--- src/rtl/pe_requant_pool.sv ---
// pe_requant_pool: requantizes the convolution PE's signed 24-bit results to
// int8 with rounding, optional ReLU and saturation. It can also apply 2x2,
// stride-2 max pooling, using a half-row line buffer held in flops.
module pe_requant_pool #(
    parameter int COL_W   = 28,
    parameter int ROWS    = 28,
    parameter int SHIFT_W = 5
) (
    input  logic               clk,
    input  logic               rst,
    input  logic               start,
    input  logic [SHIFT_W-1:0] shift,
    input  logic               relu_en,
    input  logic               pool_en,
    input  logic               in_valid,
    input  logic [23:0]        in_data,
    output logic               out_valid,
    output logic [7:0]         out_data,
    output logic               out_last
);

    localparam int CW    = (COL_W > 1) ? $clog2(COL_W) : 1;
    localparam int RW    = (ROWS > 1) ? $clog2(ROWS) : 1;
    localparam int LB_N  = COL_W / 2;
    localparam int LB_AW = (LB_N > 1) ? $clog2(LB_N) : 1;

    // Rounding right shift, optional ReLU, then saturation to int8.
    // A 32-bit intermediate keeps the rounding add exact for every shift value.
    function automatic logic [7:0] requant(input logic [23:0] d,
                                           input logic [SHIFT_W-1:0] sh,
                                           input logic relu);
        logic signed [31:0] wide;
        logic signed [31:0] rnd;
        logic signed [31:0] v;
        logic signed [31:0] r;
        logic [7:0]         res;
        wide = {{8{d[23]}}, d};
        if (sh == '0) begin
            v = wide;
        end else begin
            rnd = 32'sd1 <<< (sh - {{(SHIFT_W-1){1'b0}}, 1'b1});
            v   = (wide + rnd) >>> sh;
        end
        if (relu && (v < 32'sd0)) begin
            r = 32'sd0;
        end else begin
            r = v;
        end
        if (r > 32'sd127) begin
            res = 8'h7F;
        end else if (r < -32'sd128) begin
            res = 8'h80;
        end else begin
            res = r[7:0];
        end
        return res;
    endfunction

    // Signed int8 maximum.
    function automatic logic [7:0] smax(input logic [7:0] a, input logic [7:0] b);
        return ($signed(a) > $signed(b)) ? a : b;
    endfunction

    logic [SHIFT_W-1:0] shift_r;
    logic               relu_r;
    logic               pool_r;
    logic [SHIFT_W-1:0] eff_shift_s;
    logic               eff_relu_s;
    logic               q_valid_r;
    logic [7:0]         q_r;
    logic [CW-1:0]      col_r;
    logic [RW-1:0]      row_r;
    logic [7:0]         hold_r;
    logic [7:0]         linebuf [LB_N];
    logic [LB_AW-1:0]   lb_idx_s;
    logic               col_end_s;
    logic               frame_last_s;
    logic [7:0]         pair_max_s;

    // A start pulse applies the port config to the sample that arrives with it.
    always_comb begin
        eff_shift_s = shift_r;
        eff_relu_s  = relu_r;
        if (start) begin
            eff_shift_s = shift;
            eff_relu_s  = relu_en;
        end else begin
            eff_shift_s = shift_r;
            eff_relu_s  = relu_r;
        end
    end

    // Window position decode and the horizontal pair maximum.
    always_comb begin
        lb_idx_s     = LB_AW'(col_r >> 1);
        col_end_s    = (col_r == CW'(COL_W - 1));
        frame_last_s = col_end_s && (row_r == RW'(ROWS - 1));
        pair_max_s   = smax(hold_r, q_r);
    end

    // Config latch, loaded on each frame start.
    always_ff @(posedge clk) begin
        if (!rst) begin
            shift_r <= '0;
            relu_r  <= 1'b0;
            pool_r  <= 1'b0;
        end else if (start) begin
            shift_r <= shift;
            relu_r  <= relu_en;
            pool_r  <= pool_en;
        end else begin
            shift_r <= shift_r;
            relu_r  <= relu_r;
            pool_r  <= pool_r;
        end
    end

    // Stage 1: requantize each incoming sample.
    always_ff @(posedge clk) begin
        if (!rst) begin
            q_valid_r <= 1'b0;
            q_r       <= 8'h00;
        end else begin
            q_valid_r <= in_valid;
            if (in_valid) begin
                q_r <= requant(in_data, eff_shift_s, eff_relu_s);
            end else begin
                q_r <= q_r;
            end
        end
    end

    // Row/column position of the sample currently in stage 2.
    always_ff @(posedge clk) begin
        if (!rst) begin
            col_r <= '0;
            row_r <= '0;
        end else if (start) begin
            col_r <= '0;
            row_r <= '0;
        end else if (q_valid_r) begin
            if (col_end_s) begin
                col_r <= '0;
                if (row_r == RW'(ROWS - 1)) begin
                    row_r <= '0;
                end else begin
                    row_r <= row_r + RW'(1);
                end
            end else begin
                col_r <= col_r + CW'(1);
                row_r <= row_r;
            end
        end else begin
            col_r <= col_r;
            row_r <= row_r;
        end
    end

    // Pooling storage: the left sample of each pair, and the even-row pair maxima.
    // Neither is reset; each entry is always written before it is read.
    always_ff @(posedge clk) begin
        if (rst && q_valid_r && pool_r && !col_r[0]) begin
            hold_r <= q_r;
        end else begin
            hold_r <= hold_r;
        end
        if (rst && q_valid_r && pool_r && !row_r[0] && col_r[0]) begin
            linebuf[lb_idx_s] <= pair_max_s;
        end
    end

    // Stage 2: passthrough, or the pooled output on each window's bottom-right sample.
    always_ff @(posedge clk) begin
        if (!rst) begin
            out_valid <= 1'b0;
            out_data  <= 8'h00;
            out_last  <= 1'b0;
        end else if (q_valid_r && !pool_r) begin
            out_valid <= 1'b1;
            out_data  <= q_r;
            out_last  <= frame_last_s;
        end else if (q_valid_r && pool_r && row_r[0] && col_r[0]) begin
            out_valid <= 1'b1;
            out_data  <= smax(pair_max_s, linebuf[lb_idx_s]);
            out_last  <= frame_last_s;
        end else begin
            out_valid <= 1'b0;
            out_data  <= out_data;
            out_last  <= 1'b0;
        end
    end

endmodule

--- config.mk ---
export PLATFORM = asap7
export DESIGN_NAME = pe_requant_pool
export DESIGN_NICKNAME = d
export VERILOG_FILES = /design/src/rtl/pe_requant_pool.sv
export SDC_FILE = /design/constraint.sdc
export NUM_CORES = 1
export LEC_CHECK = 0
export BUFFER_PORTS_ARGS = -buffer_cell BUFx4_ASAP7_75t_R
export CORE_MARGIN = 0.75
export CORE_UTILIZATION = 60
export CORNER = WC
export CTS_CLUSTER_SIZE = 24
export DETAILED_ROUTE_END_ITERATION = 12
export PLACE_DENSITY = 0.84
export SYNTH_ARGS = -nofsm -noshare
export SYNTH_HDL_FRONTEND = slang
export SYNTH_SLANG_ARGS = --single-unit
--- constraint.sdc ---
# times in ps, capacitances in fF
create_clock -name clk -period 1360 [get_ports clk]
set_input_delay 204 -clock clk [delete_from_list [all_inputs] [get_ports clk]]
set_output_delay 204 -clock clk [all_outputs]
set_load 0.5 [all_outputs]
==> metrics, run 1 <==
Hold Path Class=reg2reg; warning count from the yosys run=1; Avg Vias per Cell=8.75; maximum root-to-sink buffer count=2; GR Util All Layers=13.5%; postcts setup bufs=0; Post-Synthesis Net Count=1671; # H-tree levels=4; number of synthesized register bits=160; gpl congestion=0.619; pwr/cell area=1730 mW/mm^2; Fmax=0.832 GHz; commonest non-fill, non-tap cells in the layout=AO21x1, DFFHQNx1, INVx1, NAND2x1, NOR2x1; total iterations of the first detailed-routing run=4; via count=15300; share of cells above drive strength 1=32.5%; critical path type=in2reg; post-synthesis xor/xnor area fraction=4.85%; Net Switching=0.109 mW; Fillers=1619; Syn Inst Count=1635; Sw Share=31.6%; CTS clk-pin slew, worst paths=24 ps; ys flop type=DFFHQNx1; row cnt=66; Lkg Pwr=2450 nW; TNS Setup=0 ps; Starting DRT DRC Count=500; Comb pwr share=31.4%; pin count of the biggest net entering global routing=50; worst path cell trace=BUFx4 > NAND2x2 > AND2x4 > NAND2x1 > OR3x1 > FAx1 > NAND2x1 > AO221x1 > OAI21x1 > AO211x2 > AND3x1 > AOI221x1 > AND2x2 > OR3x1 > OA21x2 > AO211x2 > OAI22x1 > AND5x1 > AO31x2 > AND4x1 > OA21x2 > AO221x2; die footprint=377 um^2; fin. max-slew vios=0; first-pass GRT wire length=6.76 mm; core area=319 um^2; Worst path slowest cell=FAx1; input/output buffers=44; number of global-route vias before repair=13400; Root Buffer=BUFx4; adder-cell share of the synthesized area=0.311%; unrepaired setup endpoints after global routing=false; ANT nets after route=0; CP required=1456 ps; Hold Slack=78.2 ps; Layout Skew=8.27 ps; Reg area=46.7 um^2; Starting Density=60.4%; most common cell after layout, fill and taps aside=AO21x1; CTS tree=done; crit start category=input pin; maximum vdd drop=0.971 mV; status=completed; Critical Path AT=1298 ps; hold buffers post-CTS=0; Simple-Gate Fraction of Synth Area=30.2%; post-synthesis compound-gate area fraction=32.4%; Seq pwr share=35.1%; Max-Cap Viols=0; nets=1641; P&R area growth vs syn=3.51%; post-synth cell types=56; Total Routed Length=4.31 mm; IO Pins=45; Tmin final=1202 ps; Post-synth ARST share=0%; Slew @ Worst Pin=262 ps; mapped cell area=192 um^2; GRT Residual Overflow=0; Worst setup EP type=register; Die W=19.4 um; Clock Power Share=33.5%; final hold vios=0; setup violators final=0; CP max FO=29; Wirelength per Cell=2.46 um; period utilization=88.4%; average size of a mapped cell=0.118 um^2; die height=19.4 um; crit-path max cell delay=70 ps; Internal=0.233 mW; drc violations=0; dpl hpwl=3.14 mm; Num CTS Buffers=17; main combinational cell family by area after synthesis=compound AO/OA/AOI/OAI gates; PostCTS Resize Cnt=0; clock sink total=160; # diodes=0; multi-input logic area=130 um^2; slew margin rel.=18.1%; worst slack at placement=50.0 ps; setup ws final=158 ps; sequential element share of the synthesized area=24.2%; worst-skew pair later-pin latency=127 ps
power groups by stage:
stage / clock, mW / sequential (mW) / combinational [mW]
finish: 0.116 / 0.121 / 0.108
floorplan: 0 / 0.123 / 0.0933
global route: 0.119 / 0.121 / 0.112
detailed placement: 0 / 0.124 / 0.106
CTS: 0.116 / 0.121 / 0.107
global placement: 0 / 0.124 / 0.105
per-layer routing:
metal / wire length, um / GRT usage [%]
M7: 0 / 0
M2: 1590 / 34.0
M3: 2040 / 26.5
M5: 40 / 1.31
M4: 630 / 3.78
M6: 4 / 0
cell usage after synthesis (all sizes together) (8+ instances only):
| library cell | count | area [um^2] |
|---|---|---|
| AO32 | 32 | 3.75 |
| OA21 | 85 | 8.68 |
| AND3 | 72 | 6.30 |
| AO31 | 11 | 2.57 |
| OAI22 | 9 | 1.31 |
| BUF | 109 | 9.27 |
| NAND2 | 143 | 12.9 |
| OR4 | 14 | 1.44 |
| AND2 | 97 | 8.72 |
| NOR3 | 8 | 1.28 |
| AND5 | 15 | 1.92 |
| INV | 139 | 6.09 |
| OR2 | 34 | 3.06 |
| AO22 | 11 | 1.44 |
| OAI21 | 31 | 3.62 |
| AO221 | 22 | 3.27 |
| AOI211 | 12 | 2.10 |
| AO21 | 165 | 14.5 |
| NOR2 | 130 | 11.4 |
| XOR2 | 14 | 2.25 |
| OA211 | 103 | 12.0 |
| AND4 | 41 | 4.21 |
| AOI21 | 26 | 3.03 |
| DFFHQN | 160 | 46.7 |
| XNOR2 | 44 | 7.09 |
| OR3 | 68 | 5.99 |
cell type report:
class                      count  share of cell area, %
clock inverter                 7                  0.307
sequential                   160                   23.4
tap                          132                   1.93
timing repair buffer          60                   2.92
inverter                     139                   3.06
multi-input combinational   1227                   65.5
clock buffer                  25                   2.87
state kept, by name, summed over array words and instances (netlist names), named ones only:
register / cells
out_last: 1
row_r: 5
col_r: 5
out_data: 8
q_valid_r: 1
linebuf: 112
shift_r: 5
relu_r: 1
pool_r: 1
hold_r: 8
q_r: 8
out_valid: 1
worst max-delay path, delay by kind of cell:
family / cells / cell delay [ps]
AOI/OAI and AO/OA: 10 / 438
and+or+nand+nor: 10 / 504
buffers and inverters: 1 / 70
adders and majority gates: 1 / 70
worst paths after layout:
path	end	cells after the start	slack [ps]	from
setup / recovery	q_r[3]	22	158	start
hold / removal	row_r[4]	1	78	row_r[4]
setup reg to reg	q_r[3]	21	185	shift_r[0]
hold reg to reg	row_r[4]	1	78	row_r[4]
per-stage QoR:
stage | std cells | util (%) | total power [mW] | area [um^2]
floorplan | 1635 | - | 0.217 | 192
global placement | 1718 | 60.5 | 0.229 | 193
detailed placement | 1718 | 60.5 | 0.230 | 193
CTS | 1750 | 62.5 | 0.343 | 199
global route | 1750 | 62.5 | 0.352 | 199
finish | 1750 | 62.5 | 0.345 | 199
kinds of logic (layout without fill, tap and decap cells):
group / count (synthesis) / in the layout
xor gates and xnor gates: 58 / 58
DFF: 160 / 160
AOI/OAI and AO/OA: 538 / 538
and+or+nand+nor: 627 / 627
buffers and inverters: 248 / 231
adders and majority gates: 4 / 4
Power figures use the tool's default switching activity.
==> inputs of run 2 (changes only) <==
- ABC_AREA: unset -> 1
- CTS_BUF_LIST: unset -> BUFx16f_ASAP7_75t_R
==> metrics, run 2 <==
status=completed; number of global-route vias before repair=14000 (+4.2%); wl on M2=1.53 mm (-4.0%); Post-synth ARST share=0% (unchanged); # H-tree levels=4 (unchanged); hold buffers post-CTS=0 (unchanged); Slew @ Worst Pin=255 ps (-7.31 ps); placed cell count=1924 (+12%); Synth top area share=23.0% (-1.3 points); sequential element share of the synthesized area=23.0% (-1.3 points); Most flops, register=linebuf; fin. max-slew vios=0 (unchanged); crit start category=input pin; GRT Residual Overflow=0 (unchanged); input/output buffers=44 (unchanged); nets=1845 (+12%); average size of a mapped cell=0.111 um^2 (-5.3%); Avg Vias per Cell=7.82 (-11%); Total Routed Length=4.32 mm (+0.21%); reg2reg setup slack=241 ps (+56 ps); warning count from the yosys run=1 (unchanged); Layout Skew=9.90 ps (+1.63 ps); DR WL M3=2.34 mm (+15%); Starting DRT DRC Count=326 (-35%); Post-Synthesis Net Count=1858 (+11%); CTS clk-pin slew, worst paths=19 ps (-5 ps); final hold vios=0 (unchanged); row cnt=67 (+1.5%); share of cells above drive strength 1=17.5% (-15 points); Root Buffer=BUFx16f; Wirelength per Cell=2.21 um (-10%); cell area after placement=205 um^2 (+6.4%); CP required=1428 ps (-28 ps); Num CTS Buffers=17 (unchanged); postcts setup bufs=0 (unchanged); gpl congestion=0.664 (+7.4%); worst-skew pair later-pin latency=86 ps (-41 ps); max reg flops=112 (unchanged); Starting Density=61.1% (+0.71 points); Hold Slack=100 ps (+22.0 ps); unrepaired setup endpoints after global routing=false; period utilization=90.6% (+2.2 points); Die W=19.9 um (+2.5%); Max-Cap Viols=0 (unchanged); most common cell after layout, fill and taps aside=AO21x1; P&R area growth vs syn=4.90%; # diodes=0 (unchanged); cell accounting for the most synthesized area=DFFHQNx1; Worst setup EP type=register; via count=15300 (-0.065%); total iterations of the first detailed-routing run=4 (unchanged); Syn Inst Count=1822 (+11%); IO Pins=45 (unchanged); clock sink total=160 (unchanged); core area=332 um^2 (+4.3%); maximum vdd drop=1.22 mV (+26%); dpl hpwl=3.37 mm (+7.4%); pwr/cell area=1710 mW/mm^2 (-1.2%); routed wl M4=394 um (-37%); Hold Path Class=reg2reg; setup violators final=0 (unchanged); maximum root-to-sink buffer count=2 (unchanged); Final Cell Area=213 um^2 (+6.9%); Post-synth top cells=AO21x1, NOR2x1, AOI21x1; mapped cell area=203 um^2 (+5.5%); PostCTS Resize Cnt=0 (unchanged); die height=19.9 um (+2.5%); TNS Setup=0 ps (unchanged); pin count of the biggest net entering global routing=40 (-20%); first-pass GRT wire length=6.97 mm (+3.0%); ANT nets after route=0 (unchanged); Lkg Pwr=2580 nW (+5.4%); drc violations=0 (unchanged); commonest non-fill, non-tap cells in the layout=AO21x1, NOR2x1, AOI21x1, INVx1, NAND2x1; slew margin rel.=20.4% (+2.3 points); number of synthesized register bits=160 (unchanged); Tmin final=1232 ps (+29.7 ps); GR Util All Layers=13.6% (+0.084 points); Fmax=0.812 GHz (-2.4%); Critical Path AT=1300 ps (+2 ps); ys flop type=DFFHQNx1; Finished Layout Cells=1956 (+12%); CTS tree=done; ranking of synthesized cells by area=DFFHQNx1, AO21x1, NOR2x1, AOI21x1, OAI21x1; critical path type=in2reg; post-synth cell types=39 (-30%); die footprint=396 um^2 (+5.1%); final core occ=64.1% (+1.6 points); most common cell in the synthesized netlist=AO21x1; CP max FO=23 (-21%)
-- run 2: worst paths after layout --
kind,cells past startpoint,end,start
max reg2reg,25,q_r[0],shift_r[0]
max,28,q_r[0],start
min,2,out_data[5],out_data[5]
min reg2reg,2,out_data[5],out_data[5]
-- run 2: final cells by class --
cell class,instances,area [um^2]
flip-flops and latches,160,46.7
multi-input cells,1381,140
clock inverters,13,1.65
clock buffers,19,6.09
inverters,184,8.21
repair buffers,65,6.11
fillers,1746,119
well taps,134,3.91
-- run 2: critical path, cell delays in order --
cell and delay (ps):
BUFx4 62, AND2x2 51, NOR2x1 22, BUFx2 56, NOR2x2 41, NAND2x1 44
NOR2x1 25, NAND2x1 46, NAND2x2 38, NOR2x2 31, INVx2 20, NOR2x1 32
NAND2x1 26, AOI21x1 37, OAI21x1 31, AOI21x1 33, INVx1 19, AND4x1 32
NAND2x2 39, NOR2x2 25, INVx1 110, OAI21x1 68, NAND2x1 39, NOR2x1 26
NAND2x1 21, OAI21x1 46, AOI21x1 34, AOI21x1 25
-- run 2: cell families (layout without fill, tap and decap cells) --
group                      count (synthesis)  after routing  share of synthesized area [%]
DFF                                      160            160                           23.0
AOI/OAI and AO/OA                        701            701                           35.8
adders and majority gates                  5              5                          0.359
and+or+nand+nor                          636            636                           29.9
xor gates and xnor gates                  39             39                           3.08
buffers and inverters                    281            281                           7.90
-- run 2: per-layer routing --
layer / GRT usage, % / share of wire, % / up-vias
M1: - / - / 6032
M2: 31.1 / 35 / 8328
M6: 0 / 0 / 0
M3: 30.4 / 54 / 893
M7: 0 / 0 / -
M5: 2.19 / 1.3 / 0
M4: 1.66 / 9.1 / 49
-- run 2: power breakdown --
part	switching [mW]	total [mW]	internal [mW]
Combinational	0.0717	0.115	0.0417
Clock	0.0509	0.130	0.0789
Sequential	0.00319	0.119	0.115
-- run 2: per-stage QoR --
stage                     setup slack, ps  power, mW
after global placement               88.1      0.234
after floorplan                       251      0.221
after detailed placement             65.0      0.235
after CTS                             142      0.363
final                                 128      0.364
after global routing                 94.0      0.373
==> inputs of run 3 (changes only) <==
- BUFFER_PORTS_ARGS: -buffer_cell BUFx4_ASAP7_75t_R -> -buffer_cell BUFx2_ASAP7_75t_R
==> metrics, run 3 (synthesis results as in run 2) <==
status=completed; first-pass GRT wire length=6.72 mm (-3.6%); worst-skew pair later-pin latency=88 ps (about the same); most used cell, CP=AOI21x1; Fillers=1692 (-3.1%); postcts setup bufs=0 (unchanged); row cnt=67 (unchanged); dpl hpwl=3.30 mm (-2.1%); final hold vios=0 (unchanged); Slew @ Worst Pin=269 ps (+14.4 ps); clock sink total=160 (unchanged); Lkg Pwr=2540 nW (-1.6%); Pwr Total=0.362 mW (-0.55%); share of cells above drive strength 1=17.3% (-0.20 points); max reg flops=112 (unchanged); via count=15100 (-1.3%); Total Routed Length=4.20 mm (-2.8%); Layout Skew=10.1 ps (+0.180 ps); pwr/cell area=1710 mW/mm^2 (about the same); DR WL M3=2.25 mm (-3.9%); Avg Vias per Cell=7.73 (-1.2%); Reg area=46.7 um^2 (unchanged); Hold Path Class=reg2reg; Critical Path AT=1316 ps (+16 ps); Fmax=0.792 GHz (-2.4%); Max-Cap Viols=0 (unchanged); Worst path slowest cell=BUFx2; Num CTS Buffers=17 (unchanged); core area=332 um^2 (unchanged); CP Buf/Inv Count=3 (-2); # H-tree levels=4 (unchanged); gpl congestion=0.649 (-2.3%); GR Util All Layers=13.2% (-0.42 points); input/output buffers=44 (unchanged); TNS Setup=0 ps (unchanged); pin count of the biggest net entering global routing=35 (-13%); CP required=1413 ps (-14 ps); Starting DRT DRC Count=352 (+8.0%); total iterations of the first detailed-routing run=4 (unchanged); commonest non-fill, non-tap cells in the layout=AO21x1, NOR2x1, AOI21x1, INVx1, NAND2x1; # diodes=0 (unchanged); fin. max-slew vios=0 (unchanged); Tmin final=1263 ps (+30.5 ps); maximum vdd drop=1.11 mV (-9.4%); slew margin rel.=15.9% (-4.5 points); number of global-route vias before repair=13800 (-1.2%); drc violations=0 (unchanged); Worst setup EP type=register; routed wl M4=376 um (-4.6%); setup violators final=0 (unchanged); CP max FO=20 (-13%); CP top delay family=simple AND/OR/NAND/NOR gates; ANT nets after route=0 (unchanged); Wirelength per Cell=2.15 um (-2.7%); Most flops, register=linebuf; IO Pins=45 (unchanged); wl on M2=1.50 mm (-2.2%); unrepaired setup endpoints after global routing=false; die height=19.9 um (unchanged); multi-input logic area=140 um^2 (unchanged); Starting Density=61.1% (unchanged); nets=1843 (-0.11%); hold buffers post-CTS=0 (unchanged); P&R area growth vs syn=4.29%; crit-path max cell delay=73 ps (-38 ps); die footprint=396 um^2 (unchanged); GRT Residual Overflow=0 (unchanged); critical path type=in2reg; CTS tree=done; period utilization=92.8% (+2.2 points); Root Buffer=BUFx16f; crit start category=input pin; most common cell after layout, fill and taps aside=AO21x1; CTS clk-pin slew, worst paths=18 ps (about the same); Die W=19.9 um (unchanged); maximum root-to-sink buffer count=2 (unchanged); PostCTS Resize Cnt=0 (unchanged)
[run 3: changes by cell type in the layout (fill, tap and decap cells not counted), sizes merged]
cell     change
INV          -1
CKINVDC      +1
BUF          -2
[run 3: layout make-up]
class	count	area share (%)
multi-input cells	1381	66.3
clock buffers	19	2.88
well taps	134	1.85
flip-flops and latches	160	22.0
inverters	184	3.88
clock inverters	13	0.868
repair buffers	63	2.21
[run 3: routing by layer]
metal	part of all wire [%]	up-vias	GRT usage [%]
M3	53	815	29.4
M4	9.0	66	1.79
M1	-	6028	-
M7	0.024	-	0
M5	1.9	2	2.54
M2	36	8193	29.7
M6	0	2	0
[run 3: path summary, 6_finish.rpt]
check,to,slack (ps),startpoint,cells past startpoint
hold reg to reg,out_data[6],100,out_data[6],2
hold / removal,out_data[6],100,out_data[6],2
setup reg to reg,q_r[6],234,shift_r[0],26
setup / recovery,q_r[6],97,start,27
[run 3: where the power goes]
group	switching (mW)	internal [mW]	total [mW]
registers	0.00313	0.115	0.119
clock network	0.0507	0.0789	0.130
logic	0.0710	0.0407	0.114
total	0.125	0.235	0.362
[run 3: tightest hold or removal path, cell delays in order (launching register included)]
cell and delay [ps]:
DFFHQNx1 70, INVx1 15, AO32x1 34
[run 3: stage by stage]
stage	hold WS (ps)	cells	util, %	cell area, um^2	worst slack [ps]
4_1_cts	100	1954	63.7	212	119
3_3_place_gp	99.7	1922	61.3	204	58.6
6_report	99.6	1954	63.7	212	97.5
3_5_place_dp	100	1922	61.3	204	36.1
2_1_floorplan	97.8	1822	-	203	251
5_1_grt	102	1954	63.7	212	56.4
